File: config.mk
export PLATFORM = asap7
export DESIGN_NAME = rx_frame_ctrl
export DESIGN_NICKNAME = d
export VERILOG_FILES = /design/src/rtl/rx_frame_ctrl_pkg.sv /design/src/rtl/baud_tick_gen.sv /design/src/rtl/rx_frame_ctrl.sv
export SDC_FILE = /design/constraint.sdc
export NUM_CORES = 1
export LEC_CHECK = 0
export BUFFER_PORTS_ARGS = -buffer_cell BUFx4_ASAP7_75t_R
export CAP_MARGIN = 20
export CORE_MARGIN = 1.5
export CORE_UTILIZATION = 40
export CORNER = BC
export CTS_BUF_LIST = BUFx4_ASAP7_75t_R BUFx8_ASAP7_75t_R
export DETAILED_ROUTE_END_ITERATION = 10
export GPL_TIMING_DRIVEN = 0
export PLACE_DENSITY_LB_ADDON = 0.12
export SLEW_MARGIN = 20
export SYNTH_ARGS = -nofsm -noshare
export SYNTH_HDL_FRONTEND = slang
export SYNTH_SLANG_ARGS = --single-unit
File: constraint.sdc
# times in ps, capacitances in fF
create_clock -name clk -period 180 [get_ports clk]
set_clock_uncertainty 20 [all_clocks]
set_input_delay 0 -clock clk [delete_from_list [all_inputs] [get_ports clk]]
set_output_delay 0 -clock clk [all_outputs]
set_load 1 [all_outputs]
File: src/rtl/rx_frame_ctrl_pkg.sv
// rtl/rx_frame_ctrl_pkg.sv - shared state encoding and frame constants for the serial receive controller
package rx_frame_ctrl_pkg;

    typedef enum logic [1:0] {
        IDLE  = 2'd0,
        START = 2'd1,
        SHIFT = 2'd2,
        CHECK = 2'd3
    } state_t;

    localparam int OVS_DEFAULT = 16;
    // start + 8 data + stop; the start bit doubles as the completion marker
    localparam int FRAME_LEN   = 10;

endpackage

File: src/rtl/baud_tick_gen.sv
// rtl/baud_tick_gen.sv - free-running divider producing a one-cycle tick every DIV clocks
module baud_tick_gen #(
    parameter int DIV = 10
) (
    input  logic clk,
    input  logic rst,
    output logic tick
);

    localparam int W = (DIV > 1) ? $clog2(DIV) : 1;
    localparam logic [W-1:0] LAST = W'(DIV - 1);

    logic [W-1:0] cnt;

    always_ff @(posedge clk) begin
        if (rst) begin
            cnt <= '0;
        end else if (cnt == LAST) begin
            cnt <= '0;
        end else begin
            cnt <= cnt + W'(1);
        end
    end

    assign tick = (cnt == LAST);

endmodule

File: src/rtl/rx_frame_ctrl.sv
// rtl/rx_frame_ctrl.sv - 8N1 receiver sequencing an external 10-bit shift register, with valid/ack delivery
module rx_frame_ctrl
    import rx_frame_ctrl_pkg::*;
#(
    parameter int CLK_HZ = 50_000_000,
    parameter int BAUD   = 9_600,
    parameter int OVS    = OVS_DEFAULT
) (
    input  logic                 clk,
    input  logic                 rst,
    input  logic                 rxd,
    input  logic [FRAME_LEN-1:0] sh_q,
    output logic                 sh_ld3ff,
    output logic                 sh_en,
    output logic                 sh_si,
    output logic [7:0]           rx_data,
    output logic                 rx_valid,
    input  logic                 rx_ack,
    output logic                 frame_err,
    output logic                 overrun
);

    localparam int DIV   = (CLK_HZ + (BAUD * OVS) / 2) / (BAUD * OVS);
    localparam int OVS_W = $clog2(OVS);
    localparam logic [OVS_W-1:0] MID  = OVS_W'(OVS / 2 - 1);
    localparam logic [OVS_W-1:0] LAST = OVS_W'(OVS - 1);

    logic             rxd_m, rxd_s, rxd_p;
    logic             tick;
    logic [OVS_W-1:0] ovs_cnt;
    state_t           state, state_n;
    logic             fresh;
    logic             shifted;
    logic             ovs_clr;
    logic             shift_now;

    baud_tick_gen #(.DIV(DIV)) u_tick (
        .clk  (clk),
        .rst  (rst),
        .tick (tick)
    );

    // rxd_p is one cycle behind rxd_s so IDLE can see a genuine 1->0 edge
    always_ff @(posedge clk) begin
        if (rst) begin
            rxd_m <= 1'b1;
            rxd_s <= 1'b1;
            rxd_p <= 1'b1;
        end else begin
            rxd_m <= rxd;
            rxd_s <= rxd_m;
            rxd_p <= rxd_s;
        end
    end

    always_comb begin
        state_n   = state;
        ovs_clr   = 1'b0;
        shift_now = 1'b0;
        case (state)
            IDLE: begin
                if (rxd_p && !rxd_s) begin
                    state_n = START;
                    ovs_clr = 1'b1;
                end
            end
            START: begin
                if (tick && ovs_cnt == MID) begin
                    if (!rxd_s) begin
                        shift_now = 1'b1;
                        ovs_clr   = 1'b1;
                        state_n   = SHIFT;
                    end else begin
                        state_n = IDLE;
                    end
                end
            end
            SHIFT: begin
                if (shifted && !sh_q[0]) begin
                    state_n = CHECK;
                end else if (tick && ovs_cnt == LAST) begin
                    shift_now = 1'b1;
                end
            end
            CHECK: state_n = IDLE;
            default: state_n = IDLE;
        endcase
    end

    assign sh_en    = shift_now & ~rst;
    assign sh_si    = rxd_s;
    assign sh_ld3ff = rst | (state == IDLE && fresh);

    always_ff @(posedge clk) begin
        if (rst) begin
            state     <= IDLE;
            fresh     <= 1'b1;
            shifted   <= 1'b0;
            ovs_cnt   <= '0;
            rx_data   <= '0;
            rx_valid  <= 1'b0;
            frame_err <= 1'b0;
            overrun   <= 1'b0;
        end else begin
            state   <= state_n;
            fresh   <= (state != IDLE) && (state_n == IDLE);
            shifted <= shift_now;
            if (ovs_clr) begin
                ovs_cnt <= '0;
            end else if (tick) begin
                ovs_cnt <= ovs_cnt + OVS_W'(1);
            end
            // a delivery in the same cycle as an ack keeps the new byte valid
            if (state == CHECK) begin
                rx_data   <= sh_q[FRAME_LEN-2:1];
                frame_err <= ~sh_q[FRAME_LEN-1];
                rx_valid  <= 1'b1;
                overrun   <= overrun | (rx_valid & ~rx_ack);
            end else if (rx_ack && rx_valid) begin
                rx_valid <= 1'b0;
            end
        end
    end

endmodule
## Word level (Yosys, flattened, before mapping)

Cells that the tools add are included.

| word-level totals | value |
|---|---|
| register bits | 31 |
| logic and storage cells | 56 |

| cells by class | value |
|---|---|
| add/sub/neg operators | 2 |
| equal/unequal tests | 6 |
| muxes and demuxes | 14 |
| bitwise gates (word level) | 7 |
| reductions and logical operators | 15 |

Operators with widths:

| cell | count |
|---|---|
| $add A9 B1 Y9 const B | 1 |
| $eq A9 B9 Y1 const B | 1 |
| $mux W2 | 4 |
| $pmux W2 S4 | 1 |
| $logic_and A1 B1 Y1 | 7 |
| $mux W1 | 7 |
| $add A4 B1 Y4 const B | 1 |
| $eq A2 B2 Y1 const B | 2 |
| $eq A4 B3 Y1 const B | 1 |
| $eq A4 B4 Y1 const B | 1 |
| $logic_not A2 Y1 | 2 |
| $pmux W1 S2 | 2 |
| $reduce_bool A2 Y1 | 2 |
| $reduce_or A2 Y1 | 2 |
| $not A1 Y1 | 3 |
| $and A1 B1 Y1 | 2 |
| $eq A2 B1 Y1 const B | 1 |
| $logic_not A1 Y1 | 2 |
| $or A1 B1 Y1 | 2 |

## Depth between registers and ports, before layout

Gate-level depths: netlist of run 1.

| logic depth | value |
|---|---|
| word-level depth | 6 |
| mapped depth | 5 |
| gate-level depth less buffers | 4 |

## Modules after synthesis

A second synthesis of run 1 with hierarchy kept.

| second synthesis, totals | value |
|---|---|
| cell total of the unflattened synthesis | 141 |
| area, all modules | 19.144 µm² |

By module, submodules not included:

| module | times used | cells an instance | area each (µm²) | sequential area each (µm²) |
|---|---|---|---|---|
| rx_frame_ctrl | 1 | 101 | 13.399 | 6.415 |
| baud_tick_gen | 1 | 40 | 5.745 | 2.624 |

## Worst setup path after synthesis of run 1

Ideal clock, no wire load.

| path | value |
|---|---|
| path type | register to register |
| start point | register u_tick.cnt[1] |
| end point | register u_tick.cnt[8] |
| library setup time | 14.9 ps |
| arrival | 165.1 ps |
| required time | 145.1 ps |
| slack | -20.0 ps |
| cell stages (with the launch flop) | 6 |
| buffers on the path | 1 |
| period minus slack after synthesis | 200.0 ps |
| cell sequence | DFFHQNx1 > BUFx6f > OR4x2 > OR5x1 > XOR2x2 > AND2x4 |

| between the ends | value |
|---|---|
| word-level cells in the longest chain between the ends | 2 |
| elaborated cells on any way between the ends | 3 |
| classes of those cells | 1 x add/sub; 1 x eq/ne; 1 x reduce/logical |

RTL lines:

| item | RTL line | source |
|---|---|---|
| start, declared | baud_tick_gen.sv:13 | `logic [W-1:0] cnt;` |
| start signal, assigned | baud_tick_gen.sv:21 | `cnt <= cnt + W'(1);` |
| branches (longest 2 deep; another with $add A9 B1 Y9) | n/a |  |

Several ways; the timed one is not identified.
A chain may end at the register's enable or synchronous reset.

## Final worst setup path of run 1

| path | value |
|---|---|
| start point | register u_tick.cnt[1] |
| end point | output port sh_en |

| between the ends | value |
|---|---|
| word-level cells in the longest chain between the ends | 6 |
| elaborated cells on any way between the ends | 8 |
| classes of those cells | 1 x eq/ne; 4 x mux; 1 x bitwise; 2 x reduce/logical |

RTL lines:

| item | RTL line | source |
|---|---|---|
| $eq A9 B9 Y1 * | baud_tick_gen.sv:25 | `assign tick = (cnt == LAST);` |
| $logic_and A1 B1 Y1 | rx_frame_ctrl.sv:81 | `end else if (tick && ovs_cnt == LAST) begin` |
| $mux W1 | rx_frame_ctrl.sv:81 |  |
| $mux W1 | rx_frame_ctrl.sv:79 | `if (shifted && !sh_q[0]) begin` |
| $pmux W1 S2 * | rx_frame_ctrl.sv:60 | `case (state)` |
| $and A1 B1 Y1 * | rx_frame_ctrl.sv:90 | `assign sh_en = shift_now & ~rst;` |
| end, declared | rx_frame_ctrl.sv:14 | `output logic sh_en,` |

Every way passes the cells marked *; elsewhere a longest branch is shown, timed or not.

==> results.txt, run 1 <==
Status -> finished with violations
Failing checks -> setup timing
Critical Path Most Common Cell -> AND3x4
Post-Route WL -> 425 um
Htree depth -> 2
Leak -> 21.4 nW
Setup crit end kind -> output port
RePlAce Congestion -> 0.499
Iter 0 DRT Violations -> 7
WP data arrival -> 172 ps
Synthesized Nets -> 170
Routed vias/inst -> 5.72
Core area -> 47.7 um2
Area of the die -> 103 um2
Startpoint Class -> register
Max-cap viol count -> 0
First-pass GRT wire length -> 686 um
Max FO, Critical Path -> 3
Commonest non-fill, non-tap cell in the layout -> BUFx2
Number of port buffers -> 26
Final Worst Setup Slack -> -12.4 ps
Final ANT Viol Nets -> 0
Avg WL per Cell -> 1.46 um
HP Class -> primary input to register
Peak supply drop -> 4.85 mV
GRT overflow -> 0
Synthesis-to-layout area growth -> 48.0%
RSZ-0062 raised after global routing -> true
Mapped Cells -> 156
CP peak stage delay -> 40 ps
Critical path type -> register to output port
Share of layout cells above drive strength 1 -> 54.5%
F_max -> 5200 MHz
M3 wire length -> 214 um
Starting density of the core -> 42.7%
Sequential area share after synthesis -> 44.3%
Pre-CTS setup slack -> -17.8 ps
Later-pin clock latency in the skew report -> 40 ps
Fin util -> 63.2%
Yosys reg bits -> 31
Vias in the first global route -> 1,662
Clock sink count -> 31
Final Setup Violations -> 6
Critical path's slowest cell -> DFFHQNx1
Total track usage -> 5.21%
Synthesis Warnings -> 1
Final count of pins violating max slew -> 0
Area of the mapped netlist -> 20.4 um2
TritonCTS clock tree -> done
Most frequent cells in the layout -> BUFx2 (37), BUFx4 (31), DFFHQNx1 (30), BUFx3 (21), INVx1 (20)
Design Power -> 0.506 mW
M4 wire len -> 27 um
Critical Path RT -> 160 ps
Num CTS Buffers -> 5
Slew @ Worst Pin -> 41.6 ps
Clk slew on worst S/H paths -> 14 ps
Fin crit share -> 107%
Setup TNS -> -46.4 ps
1st-pass router iterations -> 2
Residual DRC count -> 0
Synth Flop Type -> DFFHQNx1
Die width -> 10.1 um
Cell Pwr Density -> 16,800 nW/um2
# IOs -> 28
Post-synth ARST share -> 0%
Max transition margin -> 87.0%
Largest net degree at the start of global routing -> 12
Vias -> 1,671
Hpwl dp -> 278 um
Fin crit period -> 192 ps
Die Span Y -> 10.1 um
Wire length on M2 -> 163 um
Syn Area/Cell -> 0.131 um2
Row cnt -> 25
Layout Nets -> 256
CTS Buffer Depth -> 2
Cell Chain, Critical Path -> BUFx6f, AND3x4, AND3x4, NAND2x2, AOI211x1, BUFx5
Clk root buf -> BUFx4
Synth unique cells -> 26
Final Hold Violating Endpoints -> 0
Ant diodes -> 0
-- power by group --
group	internal [mW]	switching, mW	total [mW]	leakage [nW]
sequential	0.264	0.00286	0.267	5.03
clock	0.0824	0.0868	0.169	0.506
combinational	0.0438	0.0262	0.0700	15.9
total	0.390	0.116	0.506	21.4
-- cell type report --
| type | count | area [um2] |
|---|---|---|
| repair buffers | 81 | 7.10 |
| plain buffers | 7 | 0.685 |
| flip-flops and latches | 31 | 9.05 |
| clock inverters | 1 | 0.0729 |
| clock buffers | 6 | 0.612 |
| well taps | 50 | 1.46 |
| inverters | 21 | 0.933 |
| fillers | 243 | 17.6 |
| multi-input cells | 95 | 10.2 |
-- registers in the layout, indices dropped and copies added, names as in the netlist --
name	cells
u_tick.cnt	9
rx_data	8
ovs_cnt	4
state	2
frame_err	1
fresh	1
overrun	1
rx_valid	1
rxd_m	1
rxd_p	1
sh_si	1
shifted	1
-- worst max-delay path, delay by kind of cell (launching register included) --
family	cells	cell delay, ps
flops	1	40
compound gates	1	11
simple gates	3	50
buf+inv	2	32
-- Yosys cell counts, types with 4 or more instances --
| master | number | area share, % |
|---|---|---|
| BUFx2 | 7 | 2.5 |
| OR4x1 | 4 | 2.0 |
| INVx1 | 21 | 4.5 |
| AND3x1 | 11 | 4.7 |
| OA211x2 | 9 | 5.2 |
| OR3x1 | 13 | 5.6 |
| NAND2x1 | 11 | 4.7 |
| OA21x2 | 4 | 2.0 |
| AO21x1 | 5 | 2.1 |
| OR2x2 | 4 | 1.7 |
| AND2x2 | 6 | 2.6 |
| NOR2x1 | 5 | 2.1 |
| DFFHQNx1 | 31 | 44 |
-- metal layers --
layer,vias up,GRT usage [%],share of wire [%]
M1,700,-,-
M2,886,10.1,38
M3,63,10.9,50
M4,22,2.30,6.4
M5,0,1.88,4.7
M6,0,0,0
M7,-,0,0
-- worst paths after layout --
kind,cells after the start,to,startpoint,slack (ps)
max,6,sh_en,u_tick.cnt[1],-12
min reg2reg,1,sh_si,rxd_m,12
min,6,rx_valid,rx_ack,0.8
max reg2reg,6,u_tick.cnt[6],u_tick.cnt[1],-11
-- cell families (layout without fill, tap and decap cells) --
| kind of cell | after synthesis | after routing | synth area share, % |
|---|---|---|---|
| DFF | 31 | 31 | 44.3 |
| xor gates and xnor gates | 3 | 3 | 2.36 |
| buffers and inverters | 30 | 116 | 8.30 |
| and+or+nand+nor | 66 | 66 | 30.5 |
| AOI/OAI and AO/OA | 26 | 26 | 14.4 |
-- metrics by stage --
step | cells | area, um2 | hold slack [ps]
2_1_floorplan | 156 | 20.4 | -15.4
3_3_place_gp | 232 | 24.5 | -3.85
3_5_place_dp | 232 | 24.5 | -2.57
4_1_cts | 288 | 29.7 | 0.136
5_1_grt | 292 | 30.2 | 0.961
6_report | 292 | 30.2 | 0.789
-- timing repair --
item,CTS,global route
gates resized for setup,13,3
pin swaps,11,13
setup buffers,16,7
hold buffers,34,0
endpoints found under the hold margin,16,0
setup endpoints to repair,11,21
(Power assumes the default switching activity.)
==> run 2, diff against run 1 <==
SETUP_SLACK_MARGIN = 2.0   (was unset)
==> results.txt, run 2 (synthesized netlist as in run 1, its figures left out) <==
Status -> finished with violations
Failing checks -> setup timing
Share of layout cells above drive strength 1 -> 55.7% (+1.1 points)
Fin util -> 64.3% (+1.1 points)
Final Setup Violations -> 6 (unchanged)
Max transition margin -> 87.0% (about the same)
Die width -> 10.1 um (unchanged)
Critical path's slowest cell -> DFFHQNx1
Max-cap viol count -> 0 (unchanged)
Cell-internal power -> 0.390 mW (about the same)
Design Power -> 0.506 mW (about the same)
Final instance area -> 30.7 um2 (+1.7%)
Peak supply drop -> 4.84 mV (-0.18%)
Startpoint Class -> register
Wire length on M2 -> 160 um (-1.8%)
Final Worst Setup Slack -> -13.0 ps (-0.672 ps)
Clk slew on worst S/H paths -> 14 ps (about the same)
Leak -> 22.4 nW (+4.8%)
Max FO, Critical Path -> 3 (unchanged)
HP Class -> primary input to register
GRT overflow -> 0 (unchanged)
TritonCTS clock tree -> done
Flop pwr share -> 52.7% (about the same)
Biggest registers after layout -> u_tick.cnt (9), rx_data (8), ovs_cnt (4)
Setup crit end kind -> output port
M4 wire len -> 28 um (+3.7%)
M3 wire length -> 213 um (-0.47%)
# IOs -> 28 (unchanged)
WP data arrival -> 173 ps (about the same)
Total track usage -> 5.24% (+0.028 points)
Cell area after placement -> 24.5 um2 (unchanged)
Synthesis-to-layout area growth -> 50.6%
Cell Chain, Critical Path -> BUFx6f, AND3x4, AND3x4, NAND2x2, AOI211x1, BUFx5
RSZ-0062 raised after global routing -> true
CTS Buffer Depth -> 2 (unchanged)
Most frequent cells in the layout -> BUFx2 (38), BUFx4 (30), DFFHQNx1 (30), BUFx3 (22), INVx1 (20)
Area of the die -> 103 um2 (unchanged)
Post-Route WL -> 423 um (-0.47%)
Die Span Y -> 10.1 um (unchanged)
Layout Nets -> 260 (+1.6%)
Iter 0 DRT Violations -> 31 (+24)
First-pass GRT wire length -> 689 um (+0.44%)
Clock share of power -> 33.5% (about the same)
Comb pwr share -> 13.8% (about the same)
Htree depth -> 2 (unchanged)
Critical Path Most Common Cell -> AND3x4
Largest net degree at the start of global routing -> 11 (-1)
Later-pin clock latency in the skew report -> 40 ps (about the same)
Fillers -> 235 (-3.3%)
Hpwl dp -> 278 um (unchanged)
Top reg by flops -> u_tick.cnt
Routed vias/inst -> 5.66 (-1.1%)
Slew @ Worst Pin -> 41.6 ps (-0.0437 ps)
RePlAce Congestion -> 0.499 (unchanged)
Core area -> 47.7 um2 (unchanged)
Ant diodes -> 0 (unchanged)
Row cnt -> 25 (unchanged)
Vias -> 1,676 (+0.30%)
Commonest non-fill, non-tap cell in the layout -> BUFx2
Vias in the first global route -> 1,675 (+0.78%)
F_max -> 5180 MHz (-0.35%)
Avg WL per Cell -> 1.43 um (-1.8%)
Critical path type -> register to output port
Residual DRC count -> 0 (unchanged)
Final Hold Violating Endpoints -> 0 (unchanged)
Max reg flops -> 9 (unchanged)
Setup TNS -> -48.4 ps (-2.03 ps)
Critical Path RT -> 160 ps (about the same)
Final ANT Viol Nets -> 0 (unchanged)
Pre-CTS setup slack -> -17.8 ps (unchanged)
Switching power -> 0.116 mW (+0.41%)
Clock sink count -> 31 (unchanged)
Worst Reg-to-Reg Cells -> 6 (unchanged)
Num CTS Buffers -> 5 (unchanged)
Fin crit share -> 107% (+0.37 points)
1st-pass router iterations -> 2 (unchanged)
Fin crit period -> 193 ps (+0.672 ps)
Cell Pwr Density -> 16,500 nW/um2 (-1.7%)
Sw frac -> 23.0% (+0.082 points)
Hold path depth -> 6 (unchanged)
Number of port buffers -> 26 (unchanged)
Final count of pins violating max slew -> 0 (unchanged)
Clk root buf -> BUFx4
Starting density of the core -> 42.7% (unchanged)
CP peak stage delay -> 39 ps (about the same)
## run 2: cell count changes in the layout (fill, tap and decap cells not counted)
cell,change
NAND2x2,+1
NAND2x1,-1
BUFx4,-1
BUFx2,+1
BUFx3,+1
BUFx6f,+2
BUFx4f,+1
## run 2: critical path, delay by kind of cell (launching register included)
kind,cells,cell delay (ps)
AND/OR/NAND/NOR,3,50
flip-flops,1,39
buffers and inverters,2,35
AO/OA/AOI/OAI,1,9
## run 2: layout make-up
type / instances / area (um2) / area share [%]
Sequential cell: 31 / 9.05 / 29.5
Timing Repair Buffer: 83 / 7.35 / 23.9
Clock buffer: 6 / 0.612 / 2.00
Buffer: 9 / 0.904 / 2.95
Clock inverter: 1 / 0.0729 / 0.238
Multi-Input combinational cell: 95 / 10.3 / 33.6
Inverter: 21 / 0.933 / 3.04
Tap cell: 50 / 1.46 / 4.75
## run 2: layer usage
layer	GRT usage [%]	vias up	share of wire, %
M1	-	708	-
M2	10.0	870	38
M3	11.0	76	50
M4	2.38	22	6.6
M5	1.88	0	5.0
M6	0	0	0
M7	0	-	0
## run 2: through the flow
step / hold WS (ps) / cells
2_1_floorplan: -15.4 / 156
3_3_place_gp: -3.85 / 232
3_5_place_dp: -2.57 / 232
4_1_cts: 0.136 / 290
5_1_grt: 0.961 / 296
6_report: 0.923 / 296
## run 2: final timing paths
| path | start | slack (ps) | endpoint |
|---|---|---|---|
| max reg2reg | u_tick.cnt[1] | -11 | u_tick.cnt[6] |
| min reg2reg | rxd_m | 12 | sh_si |
| min | rx_ack | 0.9 | rx_valid |
| max | u_tick.cnt[1] | -13 | sh_en |
## run 2: power groups by stage
stage                     registers [mW]  clock network, mW  logic [mW]
after detailed placement           0.275                  0      0.0418
after CTS                          0.267              0.171      0.0641
after global placement             0.275                  0      0.0415
after global routing               0.267              0.180      0.0726
after floorplan                    0.275                  0      0.0278
final                              0.267              0.170      0.0699
## run 2: timing repair
action,CTS,global route
hold endpoints to repair,16,0
pin swaps,12,12
setup buffers,17,8
endpoints found under the setup margin,11,11
gates resized for setup,16,4
hold buffers,34,0
==> run 3, diff against run 2 <==
PLACE_DENSITY_LB_ADDON = unset   (was 0.12)
==> results.txt, run 3 (synthesized netlist as in run 1, its figures left out) <==
Peak supply drop -> 3.80 mV (-22%)
Residual DRC count -> 0 (unchanged)
CP peak stage delay -> 40 ps (about the same)
M3 wire length -> 213 um (unchanged)
Largest net degree at the start of global routing -> 13 (+2)
RePlAce Congestion -> 0.505 (+1.3%)
Startpoint Class -> register
Number of port buffers -> 26 (unchanged)
Slew @ Worst Pin -> 41.0 ps (-0.583 ps)
Non-filler cells in the finished layout -> 294 (-0.68%)
Later-pin clock latency in the skew report -> 40 ps (about the same)
Hpwl dp -> 285 um (+2.6%)
Most frequent cells in the layout -> BUFx2 (39), BUFx4 (32), DFFHQNx1 (29), INVx1 (20), BUFx3 (16)
F_max -> 5160 MHz (-0.47%)
Starting density of the core -> 42.7% (unchanged)
Clk slew on worst S/H paths -> 15 ps (about the same)
Final Setup Violations -> 6 (unchanged)
Max-cap viol count -> 0 (unchanged)
Leak -> 22.0 nW (-2.0%)
Post-placement cell count -> 232 (unchanged)
GRT overflow -> 0 (unchanged)
Setup crit end kind -> output port
1st-pass router iterations -> 2 (unchanged)
RSZ-0062 raised after global routing -> true
Die width -> 10.1 um (unchanged)
Biggest registers after layout -> u_tick.cnt (9), rx_data (8), ovs_cnt (4)
WP data arrival -> 174 ps (about the same)
Critical path's slowest cell -> DFFHQNx1
Clk root buf -> BUFx4
Share of layout cells above drive strength 1 -> 54.9% (-0.77 points)
Fin crit period -> 194 ps (+0.908 ps)
Num CTS Buffers -> 5 (unchanged)
First-pass GRT wire length -> 727 um (+5.5%)
Synthesis-to-layout area growth -> 49.1%
Cell Pwr Density -> 17,100 nW/um2 (+3.9%)
HP Class -> primary input to register
Max reg flops -> 9 (unchanged)
Critical Path Most Common Cell -> AND3x4
Row cnt -> 25 (unchanged)
Critical Path RT -> 160 ps (about the same)
Die Span Y -> 10.1 um (unchanged)
Ant diodes -> 0 (unchanged)
# IOs -> 28 (unchanged)
Clock sink count -> 31 (unchanged)
Post-Route WL -> 446 um (+5.4%)
Area of the die -> 103 um2 (unchanged)
Pre-CTS setup slack -> -18.4 ps (-0.619 ps)
Total track usage -> 5.52% (+0.28 points)
Final Worst Setup Slack -> -13.9 ps (-0.908 ps)
Fillers -> 265 (+13%)
Htree depth -> 2 (unchanged)
Layout Nets -> 257 (-1.2%)
Final Hold Violating Endpoints -> 0 (unchanged)
Vias in the first global route -> 1,675 (unchanged)
Final ANT Viol Nets -> 0 (unchanged)
Failing checks -> setup timing
Avg WL per Cell -> 1.52 um (+6.2%)
Cell Chain, Critical Path -> BUFx6f, AND3x4, AND3x4, NAND2x2, AOI211x1, BUFx5
Commonest non-fill, non-tap cell in the layout -> BUFx2
M4 wire len -> 29 um (+3.6%)
CTS Buffer Depth -> 2 (unchanged)
TritonCTS clock tree -> done
Max transition margin -> 87.2% (+0.18 points)
Multi-input logic area -> 10.1 um2 (-1.8%)
Routed vias/inst -> 5.82 (+2.8%)
Vias -> 1,712 (+2.1%)
Fin crit share -> 108% (+0.50 points)
Critical path type -> register to output port
Top reg by flops -> u_tick.cnt
Core area -> 47.7 um2 (unchanged)
Final count of pins violating max slew -> 0 (unchanged)
Register Area -> 9.07 um2 (+0.16%)
Status -> finished with violations
Wire length on M2 -> 186 um (+16%)
Iter 0 DRT Violations -> 50 (+61%)
Max FO, Critical Path -> 4 (+1)
[run 3: cell type report]
cell class / instances / share of cell area, %
multi-input cells: 95 / 33.3
flip-flops and latches: 31 / 29.8
repair buffers: 81 / 23.8
well taps: 50 / 4.80
inverters: 21 / 3.07
plain buffers: 8 / 2.69
clock buffers: 7 / 2.35
clock inverters: 1 / 0.192
[run 3: worst max-delay path, delay by kind of cell (launching register included)]
| family | cells | cell delay (ps) |
|---|---|---|
| simple gates | 3 | 50 |
| flops | 1 | 40 |
| buf+inv | 2 | 32 |
| compound gates | 1 | 11 |
[run 3: what timing repair did]
item | CTS | global route
pin swaps | 15 | 12
gates resized for setup | 19 | 3
hold endpoints to repair | 16 | 0
setup buffers | 17 | 3
hold buffers | 35 | 0
gates cloned | 0 | 0
endpoints found under the setup margin | 12 | 13
[run 3: metal layers]
metal | vias to the layer above | part of all wire (%) | GRT usage [%]
M7 | - | 0 | 0
M6 | 0 | 0 | 0
M5 | 0 | 3.6 | 1.96
M4 | 16 | 6.5 | 1.89
M3 | 76 | 48 | 11.0
M2 | 916 | 42 | 11.9
M1 | 704 | - | -
[run 3: path summary, 6_finish.rpt]
check           startpoint             to  slack (ps)  depth (start not counted)
max          u_tick.cnt[1]          sh_en         -14                          6
min                sh_q[5]     rx_data[4]           3                          5
max reg2reg  u_tick.cnt[1]  u_tick.cnt[6]         -10                          6
min reg2reg          rxd_m          sh_si          11                          1
[run 3: report_power, final]
group          internal, mW  total (mW)  switching [mW]
logic                0.0437      0.0700          0.0263
registers             0.264       0.266         0.00279
clock network        0.0943       0.184          0.0900
[run 3: through the flow]
stage / setup TNS (ps) / hold slack (ps) / utilization (%) / power (mW) / area (um2)
after global placement: -56.0 / -3.42 / 51.4 / 0.317 / 24.5
after global routing: -78.1 / 2.82 / 63.7 / 0.532 / 30.4
after detailed placement: -65.4 / -3.60 / 51.4 / 0.317 / 24.5
after CTS: -41.2 / 2.04 / 62.9 / 0.519 / 30.0
after floorplan: -21.7 / -15.4 / - / 0.303 / 20.4
final: -44.6 / 2.86 / 63.7 / 0.521 / 30.4
